===== config.mk =====
export PLATFORM = asap7
export DESIGN_NAME = gate_lane_arbiter
export DESIGN_NICKNAME = d
export VERILOG_FILES = /design/src/rtl/gate_lane_arbiter.sv
export SDC_FILE = /design/constraint.sdc
export NUM_CORES = 1
export LEC_CHECK = 0
export BUFFER_PORTS_ARGS = -buffer_cell BUFx2_ASAP7_75t_R
export CORE_MARGIN = 1
export CORE_UTILIZATION = 45
export CORNER = TC
export CTS_BUF_LIST = BUFx8_ASAP7_75t_R BUFx16f_ASAP7_75t_R
export DETAILED_ROUTE_END_ITERATION = 10
export GPL_TIMING_DRIVEN = 0
export PLACE_DENSITY = 0.69
export SYNTH_ARGS = -nofsm -noshare
export SYNTH_HDL_FRONTEND = slang
export SYNTH_SLANG_ARGS = --single-unit

===== constraint.sdc =====
# times in ps, capacitances in fF
create_clock -name clk -period 240 [get_ports clk]
set_clock_uncertainty 20 [all_clocks]
set_input_delay 12 -clock clk [delete_from_list [all_inputs] [get_ports clk]]
set_output_delay 12 -clock clk [all_outputs]
set_load 0.5 [all_outputs]

===== src/rtl/gate_lane_arbiter.sv =====
// Shares one barrier actuator between the entry and exit lanes: arbitrates the lanes,
// sequences open / wait-for-pass / close, and tracks lot occupancy.
module gate_lane_arbiter #(
   parameter int CAPACITY     = 16,
   parameter int CNT_W        = 5,
   parameter int OPEN_CYCLES  = 8,
   parameter int PASS_TIMEOUT = 64,
   parameter int TO_W         = 7
) (
   input  logic             clk,
   input  logic             rst,
   input  logic             entry_req,
   input  logic             exit_req,
   input  logic             entry_clear,
   input  logic             exit_clear,
   output logic             entry_grant,
   output logic             exit_grant,
   output logic             gate_open_cmd,
   output logic             gate_close_cmd,
   output logic             busy,
   output logic [CNT_W-1:0] occupancy,
   output logic             full,
   output logic             empty,
   output logic             timeout_alarm
);

   // One phase counter serves both actuator travel and the pass timeout.
   localparam int PH_W = (TO_W > $clog2(OPEN_CYCLES + 1)) ? TO_W : $clog2(OPEN_CYCLES + 1);
   localparam logic [PH_W-1:0]  OPEN_LAST = PH_W'(OPEN_CYCLES - 1);
   localparam logic [PH_W-1:0]  PASS_LAST = PH_W'(PASS_TIMEOUT - 1);
   localparam logic [CNT_W-1:0] CAP_V     = CNT_W'(CAPACITY);
   localparam logic             LANE_ENTRY = 1'b0;
   localparam logic             LANE_EXIT  = 1'b1;

   typedef enum logic [1:0] {
      IDLE      = 2'd0,
      OPENING   = 2'd1,
      WAIT_PASS = 2'd2,
      CLOSING   = 2'd3
   } state_t;

   state_t            state_r, state_s;
   logic              lane_r, lane_s;
   logic              last_r, last_s;
   logic [PH_W-1:0]   cnt_r, cnt_s;
   logic [CNT_W-1:0]  occ_s;
   logic              alarm_s;
   logic              entry_elig_s, exit_elig_s, sel_s, clear_s;

   assign full  = (occupancy == CAP_V);
   assign empty = (occupancy == {CNT_W{1'b0}});

   // Next-state, lane selection, occupancy update and timeout detection.
   always_comb begin
      state_s      = state_r;
      lane_s       = lane_r;
      last_s       = last_r;
      cnt_s        = cnt_r;
      occ_s        = occupancy;
      alarm_s      = 1'b0;
      entry_elig_s = entry_req & ~full;
      exit_elig_s  = exit_req & ~empty;
      // Round-robin only matters when both lanes are eligible.
      sel_s        = (entry_elig_s & exit_elig_s) ? ~last_r : exit_elig_s;
      clear_s      = (lane_r == LANE_EXIT) ? exit_clear : entry_clear;
      case (state_r)
         IDLE: begin
            cnt_s = {PH_W{1'b0}};
            if (entry_elig_s | exit_elig_s) begin
               state_s = OPENING;
               lane_s  = sel_s;
               last_s  = sel_s;
            end else begin
               state_s = IDLE;
            end
         end
         OPENING: begin
            if (cnt_r == OPEN_LAST) begin
               state_s = WAIT_PASS;
               cnt_s   = {PH_W{1'b0}};
            end else begin
               cnt_s = cnt_r + PH_W'(1);
            end
         end
         WAIT_PASS: begin
            if (clear_s) begin
               state_s = CLOSING;
               cnt_s   = {PH_W{1'b0}};
               if (lane_r == LANE_ENTRY) begin
                  if (occupancy != CAP_V) begin
                     occ_s = occupancy + CNT_W'(1);
                  end else begin
                     occ_s = occupancy;
                  end
               end else begin
                  if (occupancy != {CNT_W{1'b0}}) begin
                     occ_s = occupancy - CNT_W'(1);
                  end else begin
                     occ_s = occupancy;
                  end
               end
            end else if (cnt_r == PASS_LAST) begin
               state_s = CLOSING;
               cnt_s   = {PH_W{1'b0}};
               alarm_s = 1'b1;
            end else begin
               cnt_s = cnt_r + PH_W'(1);
            end
         end
         CLOSING: begin
            if (cnt_r == OPEN_LAST) begin
               state_s = IDLE;
               cnt_s   = {PH_W{1'b0}};
            end else begin
               cnt_s = cnt_r + PH_W'(1);
            end
         end
         default: begin
            state_s = IDLE;
            cnt_s   = {PH_W{1'b0}};
         end
      endcase
   end

   // State, occupancy and registered outputs decoded from the next state.
   always_ff @(posedge clk) begin
      if (rst) begin
         state_r        <= IDLE;
         lane_r         <= LANE_ENTRY;
         last_r         <= LANE_EXIT;
         cnt_r          <= {PH_W{1'b0}};
         occupancy      <= {CNT_W{1'b0}};
         entry_grant    <= 1'b0;
         exit_grant     <= 1'b0;
         gate_open_cmd  <= 1'b0;
         gate_close_cmd <= 1'b0;
         busy           <= 1'b0;
         timeout_alarm  <= 1'b0;
      end else begin
         state_r        <= state_s;
         lane_r         <= lane_s;
         last_r         <= last_s;
         cnt_r          <= cnt_s;
         occupancy      <= occ_s;
         entry_grant    <= (state_s != IDLE) && (lane_s == LANE_ENTRY);
         exit_grant     <= (state_s != IDLE) && (lane_s == LANE_EXIT);
         gate_open_cmd  <= (state_s == OPENING);
         gate_close_cmd <= (state_s == CLOSING);
         busy           <= (state_s != IDLE);
         timeout_alarm  <= alarm_s;
      end
   end

endmodule


# Word level (Yosys, flattened, before mapping)
# Cells that the tools add are included.
# word_totals
output_inout_bits,13
wordCells,62
inputBits,6
register_bits,22
# op_classes
eq_ne,10
muxes,18
bitwise,9
reduce_logical,11
add_sub_neg,3
# ops
op,count
$mux 7,3
$pmux 7 s3,1
$mux 5,3
$mux 2,4
$pmux 2 s4,1
$add 7x1->7 const B,1
$eq 7x3->1 const B,1
$eq 7x6->1 const B,1
$eq 2x2->1 const B,3
$mux 1,6
$add 5x1->5 const B,1
$eq 5x5->1 const B,1
$logic_not 5->1,1
$ne 5x5->1 const B,1
$not 1->1,5
$reduce_bool 5->1,1
$sub 5x1->5 const B,1
$eq 2x1->1 const B,2
$reduce_and 4->1,1
$reduce_bool 2->1,2
$and 1x1->1,3
$reduce_or 3->1,1
$logic_and 1x1->1,2
$logic_not 2->1,1
other kinds (4),4

# Logic depth before layout (Yosys ltp)
# Gate-level depths: netlist of the first run.
# depth
word_depth,9
ltp_mapped,7
ltp_nobuf,7

# Worst setup path before layout of the first run
# OpenSTA, ideal clock, no wires.
# synth_path
path_kind,reg2reg
from,register lane_r
to,register occupancy[4]
n_path_buf,0
t_arrival_ps,234.3
setup_ps,20.4
synth_period_minus_slack_ps,274.6
setup_slack_ps,-34.6
t_required_ps,199.6
path_stages_with_launch,8
cell_sequence,DFFHQNx1 -> INVx2 -> FAx1 -> INVx1 -> OR4x1 -> AND2x2 -> OAI21x1 -> AND3x1
# synth_between
elab_chain_len,2
elab_cells_between_ends,5
classes_between,eq/ne (1); mux (2); reduce/logical (2)
# synth_rtl
item,line_no,source
start: declaration,43,"logic lane_r, lane_s;"
start signal: assignment,141,lane_r <= lane_s;
"$ne 2x1->1 (no source line), or another cell as far along",--,
$reduce_and 4->1 (no source line),--,
end signal: assignment,132,occupancy <= {CNT_W{1'b0}};
end signal: assignment,144,occupancy <= occ_s;
end: declaration,21,"output logic [CNT_W-1:0] occupancy,"
# Parallel ways exist; a longest one is shown, timed or not.
# A chain may end at the register's enable or synchronous reset.

# Worst setup path after layout of the first run
# layout_path
from,register occupancy[1]
to,register occupancy[2]
# layout_between
elab_chain_len,3
elab_cells_between_ends,10
classes_between,add/sub (2); eq/ne (2); mux (3); reduce/logical (3)
# layout_rtl
item,line_no,source
"$add 5x1->5, or another cell as far along",91,occ_s = occupancy + CNT_W'(1);
"$mux 5, or another cell as far along",90,if (occupancy != CAP_V) begin
$mux 5 or $reduce_and 4->1 (tied branches),--,
# Parallel ways exist; a longest one is shown, timed or not. The select of a mux whose other input is x is not followed.

==> qor.tcl, run 1 <==
set qor(outcome) {finished, violations left}
set qor(violations) {negative setup slack}
set qor(ys.flop_type) {DFFHQNx1}
set qor(dp_worst_setup_slack_ps) -42.63
set qor(critPathRequiredTime_ps) 263
set qor(fin_total_pwr_mw) 0.2266
set qor(grt.m3_usage_pct) 11.13
set qor(tritoncts_clock_tree) {done}
set qor(multi_input_area_um2) 9.331
set qor(io_buffers) 17
set qor(cpLargestDelayFamily) {XOR/XNOR gates}
set qor(final.setup.worst_slack_ps) -27.98
set qor(synthArstFlopShare_pct) 0
set qor(critPathSlowestCell) {DFFHQNx1}
set qor(r2r-end) {occupancy[2]}
set qor(initial_drt_pass_iterations) 2
set qor(rows) 22
set qor(finalMaxSlewViolations) 0
set qor(most-common-layout-cells) {DFFHQNx1, BUFx2, BUFx3, INVx1, AND2x2}
set qor(first_global_vias) 1157
set qor(first_pass_grt_wire_length_um) 482
set qor(layout-drive-gt1-share_pct) 50.30
set qor(power_per_cell_area_mw_per_mm2) 10170
set qor(gpl.final_weighted_congestion) 0.4618
set qor(ctsLongestPathBuffers) 2
set qor(io-pin-count) 19
set qor(ctsRootBufferMaster) {BUFx8}
set qor(antennaDiodeCount) 0
set qor(post_synth_inst_count) 128
set qor(worst_setup_hold_path_clk_slew_ps) 16
set qor(grt_util_m2_pct) 11.93
set qor(area.sequential_um2) 6.430
set qor(vertical_die_dimension_um) 8.120
set qor(p_leak_nw) 23.47
set qor(worst-endpoint-arrival_ps) 291
set qor(hold_slack_ps) 3.324
set qor(final_core_utilization_pct) 62.01
set qor(min-delay-path-class) {input port to flip-flop}
set qor(insertion_delay_ps) 45
set qor(cpPeakStageDelay_ps) 64
set qor(r2r_cells) 6
set qor(synth_area_um2) 16.85
set qor(avgRoutedWirePerCell_um) 1.272
set qor(detail_route.wirelength.m2_um) 107
set qor(num-nets-final) 177
set qor(yosysSeqAreaShare_pct) 38.06
set qor(routed-via-count) 1168
set qor(worstHoldPathCells) 4
set qor(grt_setup_unrepaired) {yes}
set qor(dpl.hpwl_um) 194.2
set qor(totalNegativeSetupSlack_ps) -235.7
set qor(initial_core_util_pct) 46.91
set qor(timing.hold.worst_endpoint) {gate_open_cmd}
set qor(grt_use_m4_pct) 1.685
set qor(synth.area.top_cells) {DFFHQNx1, AND2x2, OAI21x1, NOR3x1, INVx1}
set qor(synth_area_per_cell_um2) 0.1317
set qor(postRouteWirelength_um) 271
set qor(layout.cell_area.non_filler_um2) 22.28
set qor(global_route.peak_usage_layer) {M2}
set qor(n_fill_cell) 197
set qor(startpoint) {occupancy[1]}
set qor(clock_sink_count) 22
set qor(numCtsBuffers) 3
set qor(yosys.cell_types.count) 28
set qor(antenna_left) 0
set qor(gr-total-overflow) 0
set qor(regToRegSetupSlack_ps) -28
set qor(post_route_insts_no_fill) 213
set qor(maxCapViolations) 0
set qor(detail_routed_via_count_per_cell) 5.484
set qor(synth_nets) 135
set qor(worstPathBufferInverterCount) 1
set qor(m3_wl_post_dr_um) 136
set qor(die_width_um) 8.120
set qor(htreeDepth) 1
set qor(critical_path.max_fanout) 4
set qor(synth_area_leader_cell) {DFFHQNx1}
set qor(m4_wirelength_um) 17
set qor(worst_setup_path_start_kind) {flip-flop}
set qor(regToRegStartpoint) {occupancy[1]}
set qor(area_delta_synth_final_pct) 32.18
set qor(timing_worst_slew_pin_value_ps) 58.81
set qor(timing.max_slew.rel_slack_pct) 81.62
set qor(die-area_um2) 65.93
set qor(mostFrequentLayoutCell) {DFFHQNx1}
set qor(hold_path.startpoint) {rst}
set qor(synth.top_cell.area_share_pct) 38.06
set qor(yosysWarningCount) 1
set qor(maximum_number_of_pins_on_one_net_before_global_route_repair) 13
set qor(setup.worst_path.end_class) {flip-flop}
set qor(drc) 0
set qor(final.min_clock_period_ps) 268.0
set qor(initialDrtViolationCount) 14
set qor(final-hold-violation-count) 0
set qor(crit_chain) {INVx2 > FAx1 > XOR2x2 > AND4x1 > XNOR2x2 > AND2x2}
set qor(min_period_over_period_pct) 111.7
set qor(dpl.cell_count) 189
set qor(dpl-instance-area_um2) 19.39
set qor(clock.fmax_ghz) 3.732
set qor(ir_drop_mv) 4.394
set qor(postSynthRegisterBits) 22
set qor(grt_util_all_layers_pct) 5.540
set qor(timing.final.setup_violations) 16
set qor(coreArea_um2) 35.93
set qor(timing_worst_setup_path_type) {flip-flop to flip-flop}
where the power goes:
| group | internal [mW] | switching, mW |
|---|---|---|
| Combinational | 0.0116 | 0.0110 |
| Sequential | 0.112 | 0.00129 |
| Clock | 0.0565 | 0.0343 |
| Total | 0.180 | 0.0465 |
routing by layer:
| metal | part of all wire [%] | vias up |
|---|---|---|
| M3 | 50 | 42 |
| M7 | 0 | - |
| M5 | 3.3 | 0 |
| M4 | 6.3 | 12 |
| M6 | 0 | 0 |
| M2 | 39 | 614 |
| M1 | - | 500 |
worst reg2reg max path, delay by kind of cell, from the launching register on:
| kind | cells | stage delay, ps |
|---|---|---|
| flops | 1 | 64 |
| buf+inv | 1 | 22 |
| xor+xnor | 2 | 77 |
| simple gates | 2 | 52 |
| fa+ha+maj | 1 | 31 |
cells in the mapped netlist, drive strengths merged (3+ instances only):
| cell | count |
|---|---|
| AND2 | 14 |
| AND3 | 6 |
| AND4 | 7 |
| AO21 | 5 |
| BUF | 6 |
| DFFHQN | 22 |
| INV | 19 |
| NAND2 | 5 |
| NAND3 | 3 |
| NOR2 | 5 |
| NOR3 | 5 |
| OAI21 | 8 |
| OR3 | 4 |
| OR4 | 4 |
| XNOR2 | 4 |
| XOR2 | 4 |
cells by family after synthesis:
| family | synth area share [%] |
|---|---|
| buf+inv | 8.304 |
| compound gates | 11.25 |
| flops | 38.06 |
| fa+ha+maj | 1.211 |
| xor+xnor | 7.612 |
| simple gates | 33.56 |
worst max-delay path by stage:
stage	endpoint	slack, ps	cells after the start
after floorplan	occupancy[2]	-31	6
after global placement	occupancy[2]	-45	6
after detailed placement	occupancy[2]	-43	6
after CTS	occupancy[2]	-31	6
after global routing	occupancy[2]	-36	6
final	occupancy[2]	-28	6
state kept, by name, indices dropped and copies added (netlist names):
name,count
timeout_alarm,1
occupancy,5
lane_r,1
exit_grant,1
gate_close_cmd,1
gate_open_cmd,1
state_r,2
entry_grant,1
busy,1
last_r,1
cnt_r,7
final cells by class:
class	count	area share, %
buffer	6	2.487
clock buffer	4	3.141
inverter	19	3.992
multi-input combinational	81	41.88
sequential	22	28.86
tap	44	5.759
timing repair buffer	37	13.87
timing repair:
item                                    4_1_cts  5_1_grt
gates resized for setup                       9        3
setup buffers                                13        4
hold buffers                                  3        0
pin swaps                                    10        9
endpoints found under the setup margin       16       20
hold endpoints to repair                      7        0
Power figures use the tool's default switching activity.
==> run 2, diff against run 1 <==
--- a/config.mk
+++ b/config.mk
@@ -7,12 +7,11 @@
 export LEC_CHECK = 0
 export BUFFER_PORTS_ARGS = -buffer_cell BUFx2_ASAP7_75t_R
 export CORE_MARGIN = 1
-export CORE_UTILIZATION = 45
+export CORE_UTILIZATION = 40
 export CORNER = TC
 export CTS_BUF_LIST = BUFx8_ASAP7_75t_R BUFx16f_ASAP7_75t_R
 export DETAILED_ROUTE_END_ITERATION = 10
 export GPL_TIMING_DRIVEN = 0
-export PLACE_DENSITY = 0.69
 export SYNTH_ARGS = -nofsm -noshare
 export SYNTH_HDL_FRONTEND = slang
 export SYNTH_SLANG_ARGS = --single-unit
==> run 2 against run 1 <==
Effect of this change:
- the flow still finishes with violations (negative setup slack)
- non-clock buffer count increased by 2
- final area increased by 1.3%
- global-route usage decreased by 0.32 points
- die area increased by 9.3%
- critical endpoint unchanged
- largest cell class unchanged
==> qor.tcl, run 2 (synthesized netlist as in run 1, its figures left out) <==
set qor(first_global_vias) 1201
set qor(drc) 0
set qor(insertion_delay_ps) 45
set qor(layout-drive-gt1-share_pct) 50.88
set qor(hold_path.startpoint) {rst}
set qor(regToRegStartpoint) {lane_r}
set qor(ctsLongestPathBuffers) 2
set qor(critPathSlowestCell) {DFFHQNx2}
set qor(r2r-end) {occupancy[2]}
set qor(antenna_left) 0
set qor(gr-total-overflow) 0
set qor(worstHoldPathCells) 4
set qor(finalMaxSlewViolations) 0
set qor(worst-endpoint-arrival_ps) 292
set qor(totalNegativeSetupSlack_ps) -209.8
set qor(die-area_um2) 72.10
set qor(initialDrtViolationCount) 21
set qor(timing_worst_slew_pin_value_ps) 61.79
set qor(initial_drt_pass_iterations) 2
set qor(area_delta_synth_final_pct) 33.91
set qor(htreeDepth) 1
set qor(maximum_number_of_pins_on_one_net_before_global_route_repair) 13
set qor(gpl.final_weighted_congestion) 0.4819
set qor(avgRoutedWirePerCell_um) 1.267
set qor(setup.worst_path.end_class) {flip-flop}
set qor(dpl.hpwl_um) 197.4
set qor(ctsRootBufferMaster) {BUFx8}
set qor(outcome) {finished, violations left}
set qor(worst_setup_path_start_kind) {flip-flop}
set qor(min-delay-path-class) {input port to flip-flop}
set qor(cpPeakStageDelay_ps) 69
set qor(timing_worst_setup_path_type) {flip-flop to flip-flop}
set qor(final_core_utilization_pct) 56.56
set qor(most-common-layout-cells) {BUFx3, DFFHQNx1, BUFx2, INVx1, AND2x2}
set qor(grt_setup_unrepaired) {yes}
set qor(die_width_um) 8.491
set qor(clock_sink_count) 22
set qor(regToRegSetupSlack_ps) -29
set qor(reg_top3) {cnt_r (7), occupancy (5), state_r (2)}
set qor(largest_reg_flops) 7
set qor(numCtsBuffers) 3
set qor(ir_drop_mv) 3.711
set qor(p_leak_nw) 24.00
set qor(final.setup.worst_slack_ps) -29.01
set qor(vertical_die_dimension_um) 8.491
set qor(timing.max_slew.rel_slack_pct) 80.69
set qor(startpoint) {lane_r}
set qor(coreArea_um2) 39.91
set qor(worstPathBufferInverterCount) 1
set qor(power_per_cell_area_mw_per_mm2) 10080
set qor(critical_path.max_fanout) 5
set qor(cpLargestDelayFamily) {XOR/XNOR gates}
set qor(min_period_over_period_pct) 112.1
set qor(timing.hold.worst_endpoint) {gate_open_cmd}
set qor(routed-via-count) 1173
set qor(clock.fmax_ghz) 3.717
set qor(timing.final.setup_violations) 18
set qor(detail_routed_via_count_per_cell) 5.406
set qor(initial_core_util_pct) 42.24
set qor(final.min_clock_period_ps) 269.0
set qor(n_fill_cell) 217
set qor(grt_util_all_layers_pct) 5.223
set qor(violations) {negative setup slack}
set qor(crit_chain) {INVx3 > FAx1 > XOR2x2 > AND4x1 > XNOR2x2 > AND2x2}
set qor(final-hold-violation-count) 0
set qor(postRouteWirelength_um) 275
set qor(io_buffers) 17
set qor(largest-register) {cnt_r}
set qor(maxCapViolations) 0
set qor(antennaDiodeCount) 0
set qor(num-nets-final) 179
set qor(rows) 23
set qor(first_pass_grt_wire_length_um) 475
set qor(io-pin-count) 19
set qor(critPathRequiredTime_ps) 263
set qor(worst_setup_hold_path_clk_slew_ps) 16
set qor(tritoncts_clock_tree) {done}
set qor(r2r_cells) 6
==> run 2: worst max-delay path by stage <==
| stage | to | slack, ps | cells past startpoint |
|---|---|---|---|
| floorplan | occupancy[2] | -31 | 6 |
| detailed placement | occupancy[2] | -46 | 6 |
| global placement | occupancy[2] | -46 | 6 |
| finish | occupancy[2] | -29 | 6 |
| global route | occupancy[2] | -33 | 6 |
| CTS | occupancy[2] | -28 | 6 |
==> run 2: worst register-to-register path, stage delays in order, from the launching register on <==
cell and delay [ps]:
DFFHQNx2 69, INVx3 19, FAx1 31, XOR2x2 42
AND4x1 32, XNOR2x2 36, AND2x2 19
==> run 2: power by group <==
part           switching (mW)  internal (mW)  total (mW)
Clock                  0.0344         0.0565      0.0910
Combinational          0.0111         0.0122      0.0233
Sequential            0.00127          0.112       0.113
Total                  0.0468          0.181       0.227
==> run 2: timing repair <==
action / CTS / global route
gates resized for setup: 12 / 0
endpoints found under the setup margin: 16 / 22
pin swaps: 8 / 11
setup buffers: 13 / 6
hold buffers: 3 / 0
hold endpoints to repair: 8 / 0
==> run 2: area by class of cell <==
type / count / area [µm²] / share of cell area [%]
Multi-Input combinational cell: 81 / 9.331 / 41.34
Sequential cell: 22 / 6.430 / 28.49
Timing Repair Buffer: 39 / 3.324 / 14.73
Tap cell: 46 / 1.341 / 5.943
Inverter: 19 / 0.8894 / 3.941
Clock buffer: 4 / 0.6998 / 3.101
Buffer: 6 / 0.5540 / 2.455
==> run 2: stage by stage <==
| stage | cell area, µm² | hold slack, ps | power [mW] | setup WS, ps | instances |
|---|---|---|---|---|---|
| floorplan | 16.87 | 24.30 | 0.1319 | -31.25 | 128 |
| global placement | 19.45 | 29.27 | 0.1360 | -46.00 | 191 |
| detailed placement | 19.45 | 29.10 | 0.1361 | -46.31 | 191 |
| CTS | 21.99 | 3.044 | 0.2273 | -27.97 | 211 |
| global route | 22.57 | 4.921 | 0.2327 | -33.29 | 217 |
| finish | 22.57 | 2.943 | 0.2274 | -29.01 | 217 |
==> run 2: layer usage <==
layer,up-vias,wire length [µm],share of wire (%),track usage [%]
M7,-,0,0,0
M6,0,0,0,0
M5,0,11,4.0,2.313
M4,15,17,6.2,1.549
M3,41,139,51,11.00
M2,613,107,39,10.53
M1,504,-,-,-
==> run 3, diff against run 2 <==
--- a/config.mk
+++ b/config.mk
@@ -6,12 +6,14 @@
 export NUM_CORES = 1
 export LEC_CHECK = 0
 export BUFFER_PORTS_ARGS = -buffer_cell BUFx2_ASAP7_75t_R
+export CORE_ASPECT_RATIO = 1.1
 export CORE_MARGIN = 1
-export CORE_UTILIZATION = 40
+export CORE_UTILIZATION = 45
 export CORNER = TC
 export CTS_BUF_LIST = BUFx8_ASAP7_75t_R BUFx16f_ASAP7_75t_R
 export DETAILED_ROUTE_END_ITERATION = 10
 export GPL_TIMING_DRIVEN = 0
+export PLACE_DENSITY = 0.69
 export SYNTH_ARGS = -nofsm -noshare
 export SYNTH_HDL_FRONTEND = slang
 export SYNTH_SLANG_ARGS = --single-unit
==> run 3 against run 2 <==
Effect of this change:
- combinational power down 6%
- setup slack worse by 1.0 ps
- critical path depth unchanged
- maximum frequency down 0.38%
- the flow still finishes with violations (negative setup slack)
- non-clock buffer count down 6
- hold slack better by 1.2 ps
- via count up 0.17%
- largest cell class unchanged
- final cell count down 2.8%
- die area down 8.5%
- final area down 2.3%
- global-route usage up 0.35 points
- count of clock-buffer cells in the layout unchanged
==> qor.tcl, run 3 (synthesized netlist as in run 1, its figures left out) <==
set qor(outcome) {finished, violations left}
set qor(violations) {negative setup slack}
set qor(ctsLongestPathBuffers) 2
set qor(hold_slack_ps) 4.094
set qor(numCtsBuffers) 3
set qor(gpl.final_weighted_congestion) 0.4809
set qor(p_sw_share_pct) 20.48
set qor(totalNegativeSetupSlack_ps) -252.4
set qor(power_frac_comb_pct) 9.7
set qor(vertical_die_dimension_um) 8.419
set qor(timing.final.setup_violations) 20
set qor(ir_drop_mv) 7.652
set qor(grt_util_all_layers_pct) 5.570
set qor(worst-endpoint-arrival_ps) 292
set qor(largest_reg_flops) 7
set qor(internal_power_mw) 0.1795
set qor(area_delta_synth_final_pct) 30.80
set qor(p_leak_nw) 22.99
set qor(min_period_over_period_pct) 112.5
set qor(layout-drive-gt1-share_pct) 48.48
set qor(routed-via-count) 1175
set qor(power_per_cell_area_mw_per_mm2) 10240
set qor(clock_power_share_pct) 40.2
set qor(antenna_left) 0
set qor(avgRoutedWirePerCell_um) 1.289
set qor(critPathRequiredTime_ps) 262
set qor(dpl.hpwl_um) 202.2
set qor(timing_worst_setup_path_type) {flip-flop to flip-flop}
set qor(worst_setup_path_start_kind) {flip-flop}
set qor(io-pin-count) 19
set qor(maximum_number_of_pins_on_one_net_before_global_route_repair) 13
set qor(detail_routed_via_count_per_cell) 5.569
set qor(final.min_clock_period_ps) 270.0
set qor(coreArea_um2) 35.88
set qor(die_width_um) 7.835
set qor(timing_worst_slew_pin_value_ps) 62.56
set qor(maxCapViolations) 0
set qor(finalMaxSlewViolations) 0
set qor(die-area_um2) 65.96
set qor(setup.worst_path.end_class) {flip-flop}
set qor(switchingPower_mw) 0.04623
set qor(ctsRootBufferMaster) {BUFx8}
set qor(reg_top3) {cnt_r (7), occupancy (5), state_r (2)}
set qor(postRouteWirelength_um) 272
set qor(gr-total-overflow) 0
set qor(drc) 0
set qor(most-common-layout-cells) {DFFHQNx1, BUFx2, INVx1, BUFx3, AND2x2}
set qor(first_pass_grt_wire_length_um) 470
set qor(final.setup.worst_slack_ps) -30.05
set qor(min-delay-path-class) {input port to flip-flop}
set qor(tritoncts_clock_tree) {done}
set qor(insertion_delay_ps) 45
set qor(grt_setup_unrepaired) {yes}
set qor(initialDrtViolationCount) 8
set qor(clock.fmax_ghz) 3.703
set qor(rows) 23
set qor(io_buffers) 17
set qor(largest-register) {cnt_r}
set qor(worst_setup_hold_path_clk_slew_ps) 16
set qor(num-nets-final) 173
set qor(timing.max_slew.rel_slack_pct) 80.45
set qor(critical_path.max_fanout) 4
set qor(mostFrequentLayoutCell) {DFFHQNx1}
set qor(clock_sink_count) 22
set qor(first_global_vias) 1169
set qor(initial_core_util_pct) 46.97
set qor(final-hold-violation-count) 0
set qor(htreeDepth) 1
set qor(share_seq_of_total_power_pct) 50.1
set qor(antennaDiodeCount) 0
set qor(initial_drt_pass_iterations) 2
## run 3: cell types whose count changed in the layout (fill, tap and decap cells not counted), sizes merged
| cell | delta |
|---|---|
| BUF | -6 |
## run 3: repair_timing
action / CTS / global route
setup buffers: 11 / 2
gates resized for setup: 10 / 3
endpoints found under the setup margin: 15 / 20
pin swaps: 9 / 9
endpoints found under the hold margin: 7 / 0
hold buffers: 3 / 0
## run 3: metrics by stage
step	power, mW	std cells	setup WS (ps)	cell area, µm²	utilization, %
floorplan	0.1319	128	-31.25	16.87	-
finish	0.2257	211	-30.05	22.05	61.44
detailed placement	0.1360	191	-47.46	19.45	54.21
global placement	0.1359	191	-45.72	19.45	54.21
global route	0.2306	211	-37.32	22.05	61.44
CTS	0.2266	209	-29.99	21.62	60.26
## run 3: area by class of cell
class | count | area, µm²
fill | 180 | 13.84
multi-input combinational | 81 | 9.273
sequential | 22 | 6.430
timing repair buffer | 33 | 2.843
tap | 46 | 1.341
inverter | 19 | 0.8894
clock buffer | 4 | 0.6998
buffer | 6 | 0.5686
## run 3: layer usage
layer / wire length (µm) / track usage (%) / part of all wire (%) / vias up
M2: 111 / 11.57 / 41 / 633
M7: 0 / 0 / 0 / -
M5: 10 / 2.329 / 3.7 / 0
M3: 135 / 11.69 / 50 / 40
M1: - / - / - / 492
M6: 0 / 0 / 0 / 0
M4: 14 / 1.488 / 5.1 / 10
## run 3: worst max-delay path: stages (launching register included)
cell,delay (ps)
DFFHQNx2,70
INVx3,17
FAx1,30
XOR2x2,41
AND4x1,33
XNOR2x2,36
AND2x2,19
## run 3: power groups by stage
| stage | clock (mW) | combinational, mW | sequential, mW |
|---|---|---|---|
| after global routing | 0.0945 | 0.0230 | 0.113 |
| final | 0.0906 | 0.0219 | 0.113 |
| after CTS | 0.0921 | 0.0213 | 0.113 |
| after detailed placement | 0 | 0.0192 | 0.117 |
| after floorplan | 0 | 0.0152 | 0.117 |
| after global placement | 0 | 0.0192 | 0.117 |
## run 3: path summary, 6_finish.rpt
| check | start | to | slack, ps | depth (start not counted) |
|---|---|---|---|---|
| setup / recovery | lane_r | occupancy[2] | -30 | 6 |
| hold reg to reg | state_r[1] | gate_close_cmd | 52 | 2 |
| setup reg to reg | lane_r | occupancy[2] | -30 | 6 |
| hold / removal | rst | gate_open_cmd | 4 | 4 |
